### src/rtl/alu_nibble_packer_if.sv
// alu_nibble_packer_if
//   Bundles the nibble input stream and the packed-word output handshake
//   of alu_nibble_packer.
//
//   Nibble side (valid-only, no backpressure):
//     nib_valid, nib_data[3:0], nib_last
//   Word side (valid/ready):
//     word_valid, word_ready, word_data[4*NIBBLES-1:0], word_zero, word_partial
//
//   Handshake rule: a word transfers on a rising edge where word_valid and
//   word_ready are both 1. While word_valid=1 and word_ready=0 the head
//   (word_data/word_zero/word_partial) is held stable. word_valid never
//   depends on word_ready.
//
//   Modports:
//     master - the environment: drives nibbles and word_ready
//     slave  - the packer: consumes nibbles, presents words
interface alu_nibble_packer_if #(
    parameter int NIBBLES = 4
);
    logic                   nib_valid;
    logic [3:0]             nib_data;
    logic                   nib_last;
    logic                   word_valid;
    logic                   word_ready;
    logic [4*NIBBLES-1:0]   word_data;
    logic                   word_zero;
    logic                   word_partial;

    modport master (
        output nib_valid, nib_data, nib_last, word_ready,
        input  word_valid, word_data, word_zero, word_partial
    );

    modport slave (
        input  nib_valid, nib_data, nib_last, word_ready,
        output word_valid, word_data, word_zero, word_partial
    );
endinterface

### src/rtl/alu_nibble_packer.sv
// alu_nibble_packer
//   Packs a stream of 4-bit nibbles LSB-first into words of NIBBLES nibbles,
//   queues completed words in a DEPTH-entry FIFO and presents them on a
//   valid/ready output. A word that completes while the FIFO is full (and
//   not popping on the same edge) is dropped and sets a sticky overflow flag.
//
//   Ports:
//     clk        - clock, rising edge
//     rst_n      - asynchronous active-low reset
//     io         - alu_nibble_packer_if.slave (nibble input, word output)
//     fifo_level - words currently queued (0..DEPTH)
//     overflow   - sticky, a completed word was dropped
//     clr_ovf    - synchronous clear of overflow (a same-edge drop wins)
module alu_nibble_packer #(
    parameter int NIBBLES = 4,
    parameter int DEPTH   = 2
) (
    input  logic                       clk,
    input  logic                       rst_n,
    alu_nibble_packer_if.slave         io,
    output logic [$clog2(DEPTH):0]     fifo_level,
    output logic                       overflow,
    input  logic                       clr_ovf
);
    localparam int W  = 4 * NIBBLES;
    localparam int IW = (NIBBLES > 1) ? $clog2(NIBBLES) : 1;
    localparam int AW = $clog2(DEPTH);
    localparam int LW = AW + 1;
    localparam logic [IW-1:0] LAST_IDX = IW'(NIBBLES - 1);
    localparam logic [LW-1:0] FULL_LVL = LW'(DEPTH);

    // Assembly state
    logic [W-1:0]  asm_data;
    logic [IW-1:0] nib_idx;

    // FIFO state
    logic [W-1:0]  mem_data [DEPTH];
    logic          mem_zero [DEPTH];
    logic          mem_part [DEPTH];
    logic [AW-1:0] wr_ptr;
    logic [AW-1:0] rd_ptr;
    logic [LW-1:0] level;

    logic [W-1:0]  merged;
    logic          done;
    logic          partial;
    logic          zero;
    logic          pop;
    logic          push;
    logic          drop;

    // Current assembly with the incoming nibble placed at nib_idx and every
    // nibble above it forced to zero, so an early close never leaks stale data.
    always_comb begin
        merged = asm_data;
        for (int k = 0; k < NIBBLES; k++) begin
            if (k == int'(nib_idx)) begin
                merged[4*k +: 4] = io.nib_data;
            end else if (k > int'(nib_idx)) begin
                merged[4*k +: 4] = 4'h0;
            end
        end
    end

    assign done    = io.nib_valid && ((nib_idx == LAST_IDX) || io.nib_last);
    assign partial = (nib_idx != LAST_IDX);
    assign zero    = (merged == '0);

    assign io.word_valid = (level != '0);
    assign pop           = io.word_valid && io.word_ready;
    // A full FIFO still accepts a word when the head leaves on the same edge.
    assign push          = done && ((level < FULL_LVL) || pop);
    assign drop          = done && !push;

    assign io.word_data    = io.word_valid ? mem_data[rd_ptr] : '0;
    assign io.word_zero    = io.word_valid ? mem_zero[rd_ptr] : 1'b0;
    assign io.word_partial = io.word_valid ? mem_part[rd_ptr] : 1'b0;
    assign fifo_level      = level;

    // Assembly
    always_ff @(posedge clk or negedge rst_n) begin
        if (!rst_n) begin
            asm_data <= '0;
            nib_idx  <= '0;
        end else if (io.nib_valid) begin
            if (done) begin
                asm_data <= '0;
                nib_idx  <= '0;
            end else begin
                asm_data <= merged;
                nib_idx  <= nib_idx + 1'b1;
            end
        end
    end

    // FIFO storage; contents are don't-care until the level marks them valid.
    always_ff @(posedge clk) begin
        if (push) begin
            mem_data[wr_ptr] <= merged;
            mem_zero[wr_ptr] <= zero;
            mem_part[wr_ptr] <= partial;
        end
    end

    // FIFO pointers and level; pointers wrap naturally because DEPTH is 2**AW.
    always_ff @(posedge clk or negedge rst_n) begin
        if (!rst_n) begin
            wr_ptr <= '0;
            rd_ptr <= '0;
            level  <= '0;
        end else begin
            if (push) wr_ptr <= wr_ptr + 1'b1;
            if (pop)  rd_ptr <= rd_ptr + 1'b1;
            case ({push, pop})
                2'b10:   level <= level + 1'b1;
                2'b01:   level <= level - 1'b1;
                default: level <= level;
            endcase
        end
    end

    // Sticky overflow; a drop on the same edge as a clear keeps it set.
    always_ff @(posedge clk or negedge rst_n) begin
        if (!rst_n) begin
            overflow <= 1'b0;
        end else if (drop) begin
            overflow <= 1'b1;
        end else if (clr_ovf) begin
            overflow <= 1'b0;
        end
    end
endmodule

### src/flat_wrapper.sv
// flat-port wrapper written by rule: the top's interface ports become plain ports
module alu_nibble_packer_flat 
#(
    parameter int NIBBLES = 4,
    parameter int DEPTH   = 2
)
  (clk, rst_n, fifo_level, overflow, clr_ovf, io_nib_valid, io_nib_data, io_nib_last, io_word_ready, io_word_valid, io_word_data, io_word_zero, io_word_partial);
  alu_nibble_packer_if #(.NIBBLES(NIBBLES)) io_i ();
  input  logic clk;
  input  logic rst_n;
  output logic [$clog2(DEPTH):0] fifo_level;
  output logic overflow;
  input  logic clr_ovf;
  input wire logic [$bits(io_i.nib_valid)-1:0] io_nib_valid;
  input wire logic [$bits(io_i.nib_data)-1:0] io_nib_data;
  input wire logic [$bits(io_i.nib_last)-1:0] io_nib_last;
  input wire logic [$bits(io_i.word_ready)-1:0] io_word_ready;
  output wire logic [$bits(io_i.word_valid)-1:0] io_word_valid;
  output wire logic [$bits(io_i.word_data)-1:0] io_word_data;
  output wire logic [$bits(io_i.word_zero)-1:0] io_word_zero;
  output wire logic [$bits(io_i.word_partial)-1:0] io_word_partial;
  assign io_i.nib_valid = io_nib_valid;
  assign io_i.nib_data = io_nib_data;
  assign io_i.nib_last = io_nib_last;
  assign io_i.word_ready = io_word_ready;
  assign io_word_valid = io_i.word_valid;
  assign io_word_data = io_i.word_data;
  assign io_word_zero = io_i.word_zero;
  assign io_word_partial = io_i.word_partial;
  alu_nibble_packer #(.NIBBLES(NIBBLES), .DEPTH(DEPTH)) u_core (.clk(clk), .rst_n(rst_n), .io(io_i), .fifo_level(fifo_level), .overflow(overflow), .clr_ovf(clr_ovf));
endmodule
### config.mk
export PLATFORM = ihp-sg13g2
export DESIGN_NAME = alu_nibble_packer_flat
export DESIGN_NICKNAME = d
export VERILOG_FILES = /design/src/rtl/alu_nibble_packer_if.sv /design/src/rtl/alu_nibble_packer.sv /design/src/flat_wrapper.sv
export SDC_FILE = /design/constraint.sdc
export NUM_CORES = 1
export LEC_CHECK = 0
export ABC_AREA = 1
export BUFFER_PORTS_ARGS = -buffer_cell sg13g2_buf_2
export CORE_MARGIN = 30
export CORE_UTILIZATION = 55
export DETAILED_ROUTE_END_ITERATION = 7
export PLACE_DENSITY = 0.88
export RECOVER_POWER = 100
export SYNTH_ARGS = -nofsm -noshare
export SYNTH_HDL_FRONTEND = slang
export SYNTH_SLANG_ARGS = --single-unit
### constraint.sdc
create_clock -name clk -period 2.7 [get_ports clk]
set_input_delay 0.135 -clock clk [delete_from_list [all_inputs] [get_ports clk]]
set_output_delay 0.135 -clock clk [all_outputs]
set_load 0.01 [all_outputs]
# Yosys cells after proc, flatten, opt, wreduce, memory -nomap -nowiden
# Memory sizes are Yosys's and may differ from the RTL's.
# Cells that the tools add are included.
[op_classes] reduce_logical=12 n_addsub=5 n_mux=17 n_lt_le_gt_ge=4 n_eq_ne=7
[op_table] op="16-bit 2-to-1 mux" n=2
[op_table] op="4-bit 2-to-1 mux" n=7
[op_table] op="16-bit logical NOT" n=1
[op_table] op="1-bit 2-to-1 mux" n=6
[op_table] op="2-bit nonzero test" n=3
[op_table] op="2-bit by 1-bit adder with 2-bit output (second input constant)" n=2
[op_table] op="2-bit == test (first input constant)" n=2
[op_table] op="2-bit == test (second input constant)" n=2
[op_table] op="2-bit greater-than comparator (first input constant)" n=2
[op_table] op="1-bit logical AND" n=4
[op_table] op="2-bit case mux with 2 select lines" n=1
[op_table] op="1-bit adder (second input constant)" n=2
[op_table] op="1-bit by 2-bit == test with 1-bit output (first input constant)" n=1
[op_table] op="2-bit by 1-bit == test with 1-bit output (second input constant)" n=1
[op_table] op="1-bit by 2-bit greater-than comparator with 1-bit output (first input constant)" n=1
[op_table] op="2-bit logical NOT" n=1
[op_table] op="1-bit logical OR" n=2
[op_table] op="2-bit < comparator (second input constant)" n=1
[op_table] op="2-bit 2-to-1 mux" n=1
[op_table] op="2-bit != test (second input constant)" n=1
[op_table] op="2-bit by 1-bit subtractor with 2-bit output (second input constant)" n=1
[op_table] op="1-bit logical NOT" n=1
[totals] mem_bits_rw=36 inputBits=10 memories=3 elab_cells=54 register_bits=23 output_inout_bits=22
[memory_table] memory="u_core.mem_data" depth=2 word_bits=16 rd=1 rd_ports_with_merged_regs=0 wr=1 line_no="alu_nibble_packer.sv:37" rtl="logic [W-1:0] mem_data [DEPTH];"
[memory_table] memory="u_core.mem_part" depth=2 word_bits=1 rd=1 rd_ports_with_merged_regs=0 wr=1 line_no="alu_nibble_packer.sv:39" rtl="logic mem_part [DEPTH];"
[memory_table] memory="u_core.mem_zero" depth=2 word_bits=1 rd=1 rd_ports_with_merged_regs=0 wr=1 line_no="alu_nibble_packer.sv:38" rtl="logic mem_zero [DEPTH];"

# Longest topological paths before layout
# Gate-level depths: netlist of the first run.
[depth] depth_word=7 mapped_depth=10 mapped_depth_nobuf=9

# Worst setup path after synthesis of the first run
# No wires, ideal clock.
[synth_timing] path_kind="register to register" start="reg u_core.nib_idx[0]" end="mem u_core.mem_data[0][13] in the netlist's numbering" path_buffers=3 setup_time_ns=0.118 path_stages_with_launch=10 slack_ns=1.683 required_time_ns=2.582 synth_period_minus_slack_ns=1.017 t_arrival_ns=0.899 path_cell_list="dfrbpq_1 -> buf_8 -> nand2_2 -> nand2_2 -> nand2_2 -> a21oi_2 -> nand2b_2 -> buf_8 -> buf_16 -> mux2_1"
[synth_between] elab_chain_len=6 elab_cells_between_ends=10 cone_classes="1 x order compare; 2 x eq/ne; 4 x mux; 3 x reduce/logical"
[synth_lines] item="start, declared" line_no="alu_nibble_packer.sv:34" rtl="logic [IW-1:0] nib_idx;"
[synth_lines] item="start signal, assigned" line_no="alu_nibble_packer.sv:91" rtl="nib_idx <= nib_idx + 1'b1;"
[synth_lines] item="2-bit == test" line_no="alu_nibble_packer.sv:65" rtl="assign done = io.nib_valid && ((nib_idx == LAST_IDX) || io.nib_last);"
[synth_lines] item="1-bit logical OR" line_no="alu_nibble_packer.sv:65"
[synth_lines] item="1-bit logical AND" line_no="alu_nibble_packer.sv:65"
[synth_lines] item="1-bit logical AND" line_no="alu_nibble_packer.sv:72" rtl="assign push = done && ((level < FULL_LVL) || pop);"
[synth_lines] item="1-bit 2-to-1 mux" line_no="alu_nibble_packer.sv:98" rtl="if (push) begin"
[synth_lines] item="1-bit 2-to-1 mux (implied by the code)" line_no="alu_nibble_packer.sv:99" rtl="mem_data[wr_ptr] <= merged;"
[synth_lines] item="end, declared" line_no="alu_nibble_packer.sv:37"
# Several ways; a longest one is shown, not always the timed one.

# Worst setup path after layout of the first run
[layout_timing] start="reg u_core.nib_idx[0]" end="mem u_core.mem_data[1][9] in the netlist's numbering"
# Same word-level chain as after synthesis.

==> metrics.csv, run 1 <==
metric,value,unit
warnings from Yosys,1,
Mapped Cells,325,
first-pass GRT wire length,14.3,mm
Routed Antenna Nets,0,
R2R Setup Slk,1.15,ns
Critical R2R Capture,u_core.mem_data[1][9]$_DFFE_PP_,
final setup fails,0,
required time of the critical path,2.80,ns
Clock Sink Count,55,
Setup Skew,0.00542,ns
dpl cells,400,
clock tree root driver cell,buf_4,
Max Root-Sink Buffers,2,
Comb power frac,31.6,%
Setup TNS,0,ns
Least-Margin Pin Slew,0.240,ns
Sw Ratio,29.6,%
Area after DPL,5530,sq um
kind of end point of the critical path,flop,
WHS Endpoint,u_core.overflow$_DFFE_PN0P_,
die width,156,um
Net Sw Power,0.000832,W
area of the die,24300,sq um
CTS resizes,0,
DR WL Metal3,3.68,mm
area of the multi-input gates,1840,sq um
RD Place Congestion,0.477,
Vias,2250,
CTS Buf Count,9,
CP peak stage delay,0.21,ns
DRT iter0 DRCs,125,
share of the synthesized area in the top cell type,53.4,%
postcts setup bufs,0,
per-cell routed wire length,21.7,um
"Slew Viols, Final",0,
endpoints failing hold,0,
Crit Path Category,flop to flop,
Int Pwr,0.00197,W
post-route design area,5600,sq um
antenna violations before repair,0,
io pins,32,
overall die height,156,um
hold-fix buffers at CTS,0,
"Seq/Total Area, Yosys",53.4,%
RR Startpoint,u_core.nib_idx[0]$_DFFE_PN0P_,
hold path start,clr_ovf,
drc violations,0,
Min-Delay Path Class,input pin to flop,
crit path DAT,1.65,ns
CP most frequent cell,nand2_1,
Clk network pwr share,10.3,%
main area contributors after synthesis,"dfrbpq_1 53%, nand2_1 9.2%, o21ai_1 7.2%",
Commonest cells post-synth,"64 x nand2_1, 55 x dfrbpq_1, 46 x inv_1",
gr ovfl total,0,
sequential share of power,58.1,%
DP HPWL,7.21,mm
status,finished clean,
Setup WS pre-CTS,1.39,ns
Clock transition at path regs,0.05,ns
I/O Buffers,31,
Metal2 WL,4.94,mm
cells on worst reg2reg path,9,
most common cell in the netlist,nand2_1,
RSZ-0062 raised after global routing,false,
cell area after synthesis,5040,sq um
"area leader, netlist",dfrbpq_1,
CP Cell Sequence,"nand2_1, nand2_1, nand2_1, a21oi_1, nand2_1, buf_1, buf_1, buf_1, o21ai_1",
fraction of layout cells with a size suffix above 1,4.39,%
via density per instance,5.49,
CTS tree,built,
max-fanout violation count,0,
Peak VDD IR,5040,uV
Well-Tap Cells,0,
f_max,0.644,GHz
syn avg cell area,15.5,sq um
Critical Path Source Type,flop,
diodes inserted,0,
Final WS setup,1.15,ns
Filler Cell Count,509,
Metal4 WL,280,um
register cell area after layout,2690,sq um
Hold Crit Depth,2,
H-tree depth,3,
MaxCap Viol Count,0,
Final Core Density,62.3,%
Tcrit/Tclk final,57.5,%
Initial Utilization,56.1,%
largest net degree at the start of global routing,9,
slowest CP cell,dfrbpq_1,
# nets final,421,
vias in the first global route,2332,
Worst-Skew Late Latency,0.23,ns
Routed WL,8.90,mm
Cell Rows,25,
area grow syn2layout,11.0,%
CP max FO,8,
Slew Limit Headroom,90.4,%
Seq cells post-synth,55,
core area,8980,sq um
Layout Cells excl Fill,410,
TritonRoute pass-1 iters,4,
main flop type after synthesis,dfrbpq_1,
PD cells,502,nW/um^2
Yosys cell types,23,
fin crit period,1.55,ns
GRT Overall Usage,5.17,%
Leak,227,nW
-- routing by layer --
layer | global-route usage (%) | share of wire (%) | up-vias
Metal5 | 0 | 0 | -
Metal2 | 13.6 | 56 | 983
Metal3 | 7.74 | 41 | 50
Metal1 | - | - | 1217
Metal4 | 0 | 3.1 | 0
-- worst max-delay path, delay by kind of cell, from the launching register on --
kind	cells	cell delay [ns]
and+or+nand+nor	4	0.50
buffers and inverters	3	0.44
AOI/OAI and AO/OA	2	0.26
DFF	1	0.21
-- sequential cells by signal, summed over array words and instances (netlist names) --
signal / count
u_core.mem_part: 2
u_core.mem_data: 32
u_core.wr_ptr: 1
u_core.fifo_level: 2
u_core.overflow: 1
u_core.nib_idx: 2
u_core.asm_data: 12
u_core.mem_zero: 2
u_core.rd_ptr: 1
-- kinds of logic after synthesis --
family	count (synthesis)	synth area share, %
and+or+nand+nor	127	19.4
AOI/OAI and AO/OA	69	13.4
buffers and inverters	61	9.43
DFF	55	53.4
muxes	10	3.60
xor gates and xnor gates	2	0.576
other	1	0.144
-- cells in the final DEF, fill, tap and decap left out, drive strengths merged --
master and count:
nand2 68, buf 63, dfrbpq 55, inv 48, o21ai 40, nor2 38
tiehi 36, a21oi 21, nand3 13, mux2 10, a221oi 8, nor2b 4
nand2b 2, xnor2 2, or2 1, nor3 1
-- worst max-delay path by stage --
stage,start,endpoint,slack (ns),cells after the start
2_1_floorplan,u_core.nib_idx[0]$_DFFE_PN0P_,u_core.mem_data[0][13]$_DFFE_PP_,1.68,9
3_3_place_gp,u_core.nib_idx[0]$_DFFE_PN0P_,u_core.mem_data[1][10]$_DFFE_PP_,1.46,9
3_5_place_dp,u_core.nib_idx[0]$_DFFE_PN0P_,u_core.mem_data[1][9]$_DFFE_PP_,1.39,9
4_1_cts,u_core.fifo_level[1]$_DFFE_PN0P_,io_word_data[9],1.30,6
5_1_grt,u_core.nib_idx[0]$_DFFE_PN0P_,u_core.mem_data[1][10]$_DFFE_PP_,0.96,9
6_report,u_core.nib_idx[0]$_DFFE_PN0P_,u_core.mem_data[1][9]$_DFFE_PP_,1.15,9
-- power by group through the flow --
| stage | combinational [W] | sequential [W] | clock, W |
|---|---|---|---|
| after CTS | 0.000961 | 0.00164 | 0.000298 |
| after global routing | 0.00102 | 0.00165 | 0.000323 |
| after floorplan | 0.000657 | 0.00161 | 0 |
| after global placement | 0.000919 | 0.00164 | 0 |
| after detailed placement | 0.000952 | 0.00165 | 0 |
| final | 0.000886 | 0.00163 | 0.000290 |
-- final cells by class --
| cell class | count | share of cell area (%) |
|---|---|---|
| clock buffers | 9 | 2.33 |
| flip-flops and latches | 55 | 48.2 |
| repair buffers | 54 | 7.26 |
| inverters | 47 | 4.60 |
| multi-input cells | 208 | 32.9 |
| clock inverters | 1 | 0.0973 |
| tie cells | 36 | 4.67 |
-- per-stage QoR --
step	power [W]	hold slack, ns
floorplan	0.00227	0.216
global placement	0.00256	0.279
detailed placement	0.00260	0.285
CTS	0.00290	0.0396
global route	0.00299	0.0324
finish	0.00281	0.0454
(Power assumes the default switching activity.)
==> run 2, diff against run 1 <==
==> constraint.sdc (replaced) <==
create_clock -name clk -period 1.59 [get_ports clk]
set_input_delay 0.0795 -clock clk [delete_from_list [all_inputs] [get_ports clk]]
set_output_delay 0.0795 -clock clk [all_outputs]
set_load 0.01 [all_outputs]
==> metrics.csv, run 2 (synthesized netlist as in run 1, its figures left out) <==
metric,value,unit,change
Routed WL,9.14,mm,+2.7%
Well-Tap Cells,0,,unchanged
CP most frequent cell,nand2_1,,
dpl cells,402,,+0.50%
MaxCap Viol Count,0,,unchanged
per-cell routed wire length,22.1,um,+2.0%
"Slew Viols, Final",0,,unchanged
Vias,2310,,+2.7%
register cell area after layout,2690,sq um,unchanged
gr ovfl total,0,,unchanged
Tcrit/Tclk final,87.7,%,+30 points
"most common cell after layout, fill and taps aside",nand2_1,,
clock tree root driver cell,buf_4,,
RD Place Congestion,0.477,,about the same
Min-Delay Path Class,input pin to flop,,
f_max,0.717,GHz,+11%
CP Cell Sequence,"nand2_1, nand2_1, nand2_1, a21oi_2, nand2b_1, buf_1, mux2_1",,
fraction of layout cells with a size suffix above 1,4.60,%,+0.21 points
H-tree depth,3,,unchanged
largest reg by FF count,u_core.mem_data,,
vias in the first global route,2284,,-2.1%
slowest CP cell,nand2b_1,,
fin crit period,1.40,ns,-0.157 ns
Setup Skew,0.00683,ns,+0.00141 ns
CP Launch Point,u_core.nib_idx[0]$_DFFE_PN0P_,,
CP peak stage delay,0.23,ns,+0.02 ns
first-pass GRT wire length,14.4,mm,+0.61%
most frequent cells in the layout,"67 x nand2_1, 55 x dfrbpq_1, 48 x inv_1, 48 x buf_1, 40 x o21ai_1",,
Pwr Total,0.00481,W,+71%
Initial Utilization,56.1,%,unchanged
status,finished clean,,
CTS tree,built,,
Metal2 Resource Use GR,13.3,%,-0.32 points
R2R Setup Slk,0.19,ns,-0.95 ns
crit path DAT,1.51,ns,-0.14 ns
Worst-Skew Late Latency,0.23,ns,about the same
max FFs per register,32,,unchanged
required time of the critical path,1.71,ns,-1.09 ns
Least-Margin Pin Slew,0.233,ns,-0.00641 ns
Metal4 WL,467,um,+67%
DR WL Metal3,3.82,mm,+3.8%
area of the multi-input gates,1850,sq um,+0.49%
Critical R2R Capture,u_core.mem_data[0][2]$_DFFE_PP_,,
io pins,32,,unchanged
Peak VDD IR,9230,uV,+83%
CP max FO,8,,unchanged
postcts setup bufs,0,,unchanged
core area,8980,sq um,unchanged
Top Family by Delay on Critical Path,simple AND/OR/NAND/NOR gates,,
RR Startpoint,u_core.nib_idx[0]$_DFFE_PN0P_,,
Setup WS pre-CTS,0.385,ns,-1.01 ns
diodes inserted,0,,unchanged
endpoints failing hold,0,,unchanged
Cell Rows,25,,unchanged
max-fanout violation count,0,,unchanged
Metal2 WL,4.86,mm,-1.7%
Max Root-Sink Buffers,2,,unchanged
grt Metal4 use,0.225,%,+0.23 points
Final WS setup,0.195,ns,-0.953 ns
GRT Overall Usage,5.21,%,+0.041 points
kind of end point of the critical path,flop,,
Clock Sink Count,55,,unchanged
TritonRoute pass-1 iters,4,,unchanged
final setup fails,0,,unchanged
I/O Buffers,31,,unchanged
Top Registers,"u_core.mem_data: 32 flops, u_core.asm_data: 12 flops",,
via density per instance,5.59,,+1.9%
Worst Path Buf+Inv,1,,-2
RSZ-0062 raised after global routing,false,,
GR Metal3 Demand/Resource,7.96,%,+0.22 points
Setup TNS,0,ns,unchanged
overall die height,156,um,unchanged
Filler Cell Count,484,,-4.9%
drc violations,0,,unchanged
Crit Path Category,flop to flop,,
Clock transition at path regs,0.05,ns,about the same
Slew Limit Headroom,90.7,%,+0.26 points
Layout Cells excl Fill,413,,+0.73%
area of the die,24300,sq um,unchanged
DRT iter0 DRCs,119,,-4.8%
largest net degree at the start of global routing,9,,unchanged
area grow syn2layout,11.7,%,
Critical Path Source Type,flop,,
Final Core Density,62.7,%,+0.42 points
busiest metal layer after global routing,Metal2,,
critical path depth in cells,7,,-2
Routed Antenna Nets,0,,unchanged
cells on worst reg2reg path,7,,-2
PD cells,854,nW/um^2,+70%
# nets final,424,,+0.71%
DP HPWL,7.40,mm,+2.6%
Worst setup endpoint,u_core.mem_data[0][2]$_DFFE_PP_,,
die width,156,um,unchanged
CTS Buf Count,9,,unchanged
antenna violations before repair,0,,unchanged
Leak,231,nW,+2.1%
-- run 2: changes by cell type in the layout (fill, tap and decap cells not counted), sizes merged --
cell,before,now
buf,63,65
dlygate4sd3,0,1
-- run 2: power breakdown --
part | switching [W] | internal, W
combinational | 0.000967 | 0.000561
sequential | 0.000187 | 0.00259
clock | 0.000293 | 0.000211
-- run 2: cell type report --
type                    count  share of cell area, %
repair buffers             57                   7.76
clock buffers               9                   2.32
inverters                  47                   4.54
clock inverters             1                 0.0966
multi-input cells         208                   32.8
flip-flops and latches     55                   47.8
tie cells                  36                   4.64
-- run 2: stage by stage --
| stage | area [sq um] | hold WS (ns) |
|---|---|---|
| 2_1_floorplan | 5300 | 0.160 |
| 3_3_place_gp | 5540 | 0.229 |
| 3_5_place_dp | 5540 | 0.248 |
| 4_1_cts | 5700 | 0.0353 |
| 5_1_grt | 5630 | 0.0400 |
| 6_report | 5630 | 0.0505 |
-- run 2: how the worst min path moves through the flow --
stage                      start                              to  slack (ns)  cells past startpoint
floorplan           io_nib_valid  u_core.asm_data[0]$_DFFE_PN0P_        0.16                      1
global placement         clr_ovf     u_core.overflow$_DFFE_PN0P_        0.23                      2
detailed placement       clr_ovf     u_core.overflow$_DFFE_PN0P_        0.25                      2
CTS                        rst_n  u_core.asm_data[0]$_DFFE_PN0P_        0.04                      1
global route        io_nib_valid  u_core.asm_data[1]$_DFFE_PN0P_        0.04                      2
finish              io_nib_valid  u_core.asm_data[1]$_DFFE_PN0P_        0.05                      2
-- run 2: per-layer routing --
layer / vias to the layer above / part of all wire [%]
Metal1: 1221 / -
Metal4: 0 / 5.1
Metal2: 1012 / 53
Metal3: 77 / 42
Metal5: - / 0
-- run 2: repair_timing --
action | in CTS | in global routing
resized for setup | 0 | 0
hold endpoints to repair | 1 | 0
hold buffers | 1 | 0
==> run 3, diff against run 2 <==
--- a/config.mk
+++ b/config.mk
@@ -8,9 +8,10 @@
 export ABC_AREA = 1
 export BUFFER_PORTS_ARGS = -buffer_cell sg13g2_buf_2
 export CORE_MARGIN = 30
-export CORE_UTILIZATION = 55
+export CORE_UTILIZATION = 25
 export DETAILED_ROUTE_END_ITERATION = 7
-export PLACE_DENSITY = 0.88
+export MAX_ROUTING_LAYER = Metal4
+export PLACE_DENSITY = 0.51
 export RECOVER_POWER = 100
 export SYNTH_ARGS = -nofsm -noshare
 export SYNTH_HDL_FRONTEND = slang
==> metrics.csv, run 3 (synthesized netlist as in run 1, its figures left out) <==
metric,value,unit,change
Leak,895,nW,+290%
GRT Overall Usage,4.48,%,-0.73 points
TritonRoute pass-1 iters,4,,unchanged
DRT iter0 DRCs,45,,-62%
fraction of layout cells with a size suffix above 1,4.87,%,+0.27 points
fin crit period,1.40,ns,+0.00225 ns
Tcrit/Tclk final,87.9,%,+0.14 points
clock tree root driver cell,buf_8,,
Area after DPL,5540,sq um,about the same
Critical Path Source Type,flop,,
"most common cell after layout, fill and taps aside",nand2_1,,
postcts setup bufs,0,,unchanged
endpoints failing hold,0,,unchanged
DP HPWL,7.69,mm,+3.9%
io pins,32,,unchanged
required time of the critical path,1.63,ns,-0.08 ns
antenna violations before repair,0,,unchanged
per-cell routed wire length,23.1,um,+4.5%
final setup fails,0,,unchanged
Clock transition at path regs,0.03,ns,-0.02 ns
Crit Path Category,flop to flop,,
# nets final,422,,-0.47%
H-tree depth,3,,unchanged
area of the die,40800,sq um,+68%
RD Place Congestion,0.580,,+22%
first-pass GRT wire length,15.0,mm,+4.4%
max-fanout violation count,0,,unchanged
drc violations,0,,unchanged
Top Registers,"u_core.mem_data: 32 flops, u_core.asm_data: 12 flops",,
sequential share of power,54.9,%,-2.8 points
Comb power frac,30.3,%,-1.5 points
Max Root-Sink Buffers,2,,unchanged
overall die height,202,um,+30%
f_max,0.716,GHz,-0.16%
post-route design area,5700,sq um,+1.2%
Initial Utilization,25.5,%,-31 points
Least-Margin Pin Slew,0.239,ns,+0.00577 ns
largest reg by FF count,u_core.mem_data,,
Clock Sink Count,55,,unchanged
Cell Rows,37,,+48%
die width,202,um,+30%
Worst-Skew Late Latency,0.18,ns,-0.05 ns
Peak VDD IR,11500,uV,+25%
Setup Skew,0.00434,ns,-0.00249 ns
core area,19800,sq um,+120%
PD cells,887,nW/um^2,+4.0%
MaxCap Viol Count,0,,unchanged
max FFs per register,32,,unchanged
Int Pwr,0.00358,W,+6.5%
vias in the first global route,2325,,+1.8%
CTS resizes,0,,unchanged
Routed WL,9.51,mm,+4.0%
Clk network pwr share,14.8,%,+4.3 points
area grow syn2layout,13.0,%,
I/O Buffers,31,,unchanged
Well-Tap Cells,0,,unchanged
Min-Delay Path Class,input pin to flop,,
kind of end point of the critical path,flop,,
status,finished clean,,
CTS tree,built,,
diodes inserted,0,,unchanged
Sw Ratio,29.2,%,-0.93 points
Slew Limit Headroom,90.5,%,-0.23 points
CTS Buf Count,9,,unchanged
hold-fix buffers at CTS,0,,-1
Net Sw Power,0.00147,W,+1.9%
CP max FO,8,,unchanged
most frequent cells in the layout,"67 x nand2_1, 55 x dfrbpq_1, 48 x inv_1",,
gr ovfl total,0,,unchanged
Vias,2196,,-4.9%
Routed Antenna Nets,0,,unchanged
"Slew Viols, Final",0,,unchanged
via density per instance,5.34,,-4.5%
crit path DAT,1.44,ns,-0.07 ns
largest net degree at the start of global routing,9,,unchanged
RSZ-0062 raised after global routing,false,,
Setup TNS,0,ns,unchanged
[run 3: final cells by class]
cell class              instances  area, sq um
repair buffers                 55          421
clock buffers                   9          212
inverters                      47          256
flip-flops and latches         55         2690
tie cells                      36          261
clock inverters                 1         5.44
fillers                      1382        14100
multi-input cells             208         1850
[run 3: power groups by stage]
stage               Combinational, W  Sequential, W  Clock (W)
floorplan                    0.00111        0.00274          0
global placement             0.00166        0.00280          0
detailed placement           0.00167        0.00280          0
CTS                          0.00168        0.00279   0.000770
global route                 0.00177        0.00282   0.000821
finish                       0.00153        0.00277   0.000750
[run 3: through the flow]
step	hold slack, ns	worst slack (ns)	instances	power, W	util (%)
floorplan	0.160	0.573	360	0.00386	-
global placement	0.224	0.321	401	0.00446	28.0
detailed placement	0.245	0.315	401	0.00448	28.0
CTS	0.0383	0.248	411	0.00524	29.1
global route	0.0509	0.0650	411	0.00541	28.8
finish	0.0482	0.193	411	0.00506	28.8
[run 3: per-layer routing]
layer | GRT usage [%] | vias up | routed length, um
Metal1 | - | 1224 | -
Metal3 | 5.04 | 12 | 3980
Metal2 | 8.24 | 960 | 5420
Metal4 | 0 | 0 | 112
Metal5 | - | - | 0
[run 3: worst paths after layout]
check / end / cells past startpoint / start / slack (ns)
worst max-delay path: u_core.mem_data[1][11]$_DFFE_PP_ / 8 / u_core.nib_idx[0]$_DFFE_PN0P_ / 0.19
worst max register to register: u_core.mem_data[1][11]$_DFFE_PP_ / 8 / u_core.nib_idx[0]$_DFFE_PN0P_ / 0.19
max in group asynchronous: u_core.rd_ptr$_DFFE_PN0P_ / 2 / rst_n / 1.12
worst min-delay path: u_core.overflow$_DFFE_PN0P_ / 2 / clr_ovf / 0.05
worst min register to register: u_core.mem_data[0][9]$_DFFE_PP_ / 2 / u_core.mem_data[0][9]$_DFFE_PP_ / 0.29
min in group asynchronous: u_core.asm_data[3]$_DFFE_PN0P_ / 1 / rst_n / 0.16
[run 3: worst max-delay path, stage by stage (launching register included)]
cell	delay, ns
dfrbpq_1	0.19
nand2_1	0.17
nand2_1	0.09
nand2_1	0.08
a21oi_1	0.18
nand2_2	0.16
buf_4	0.13
buf_1	0.14
o21ai_1	0.12
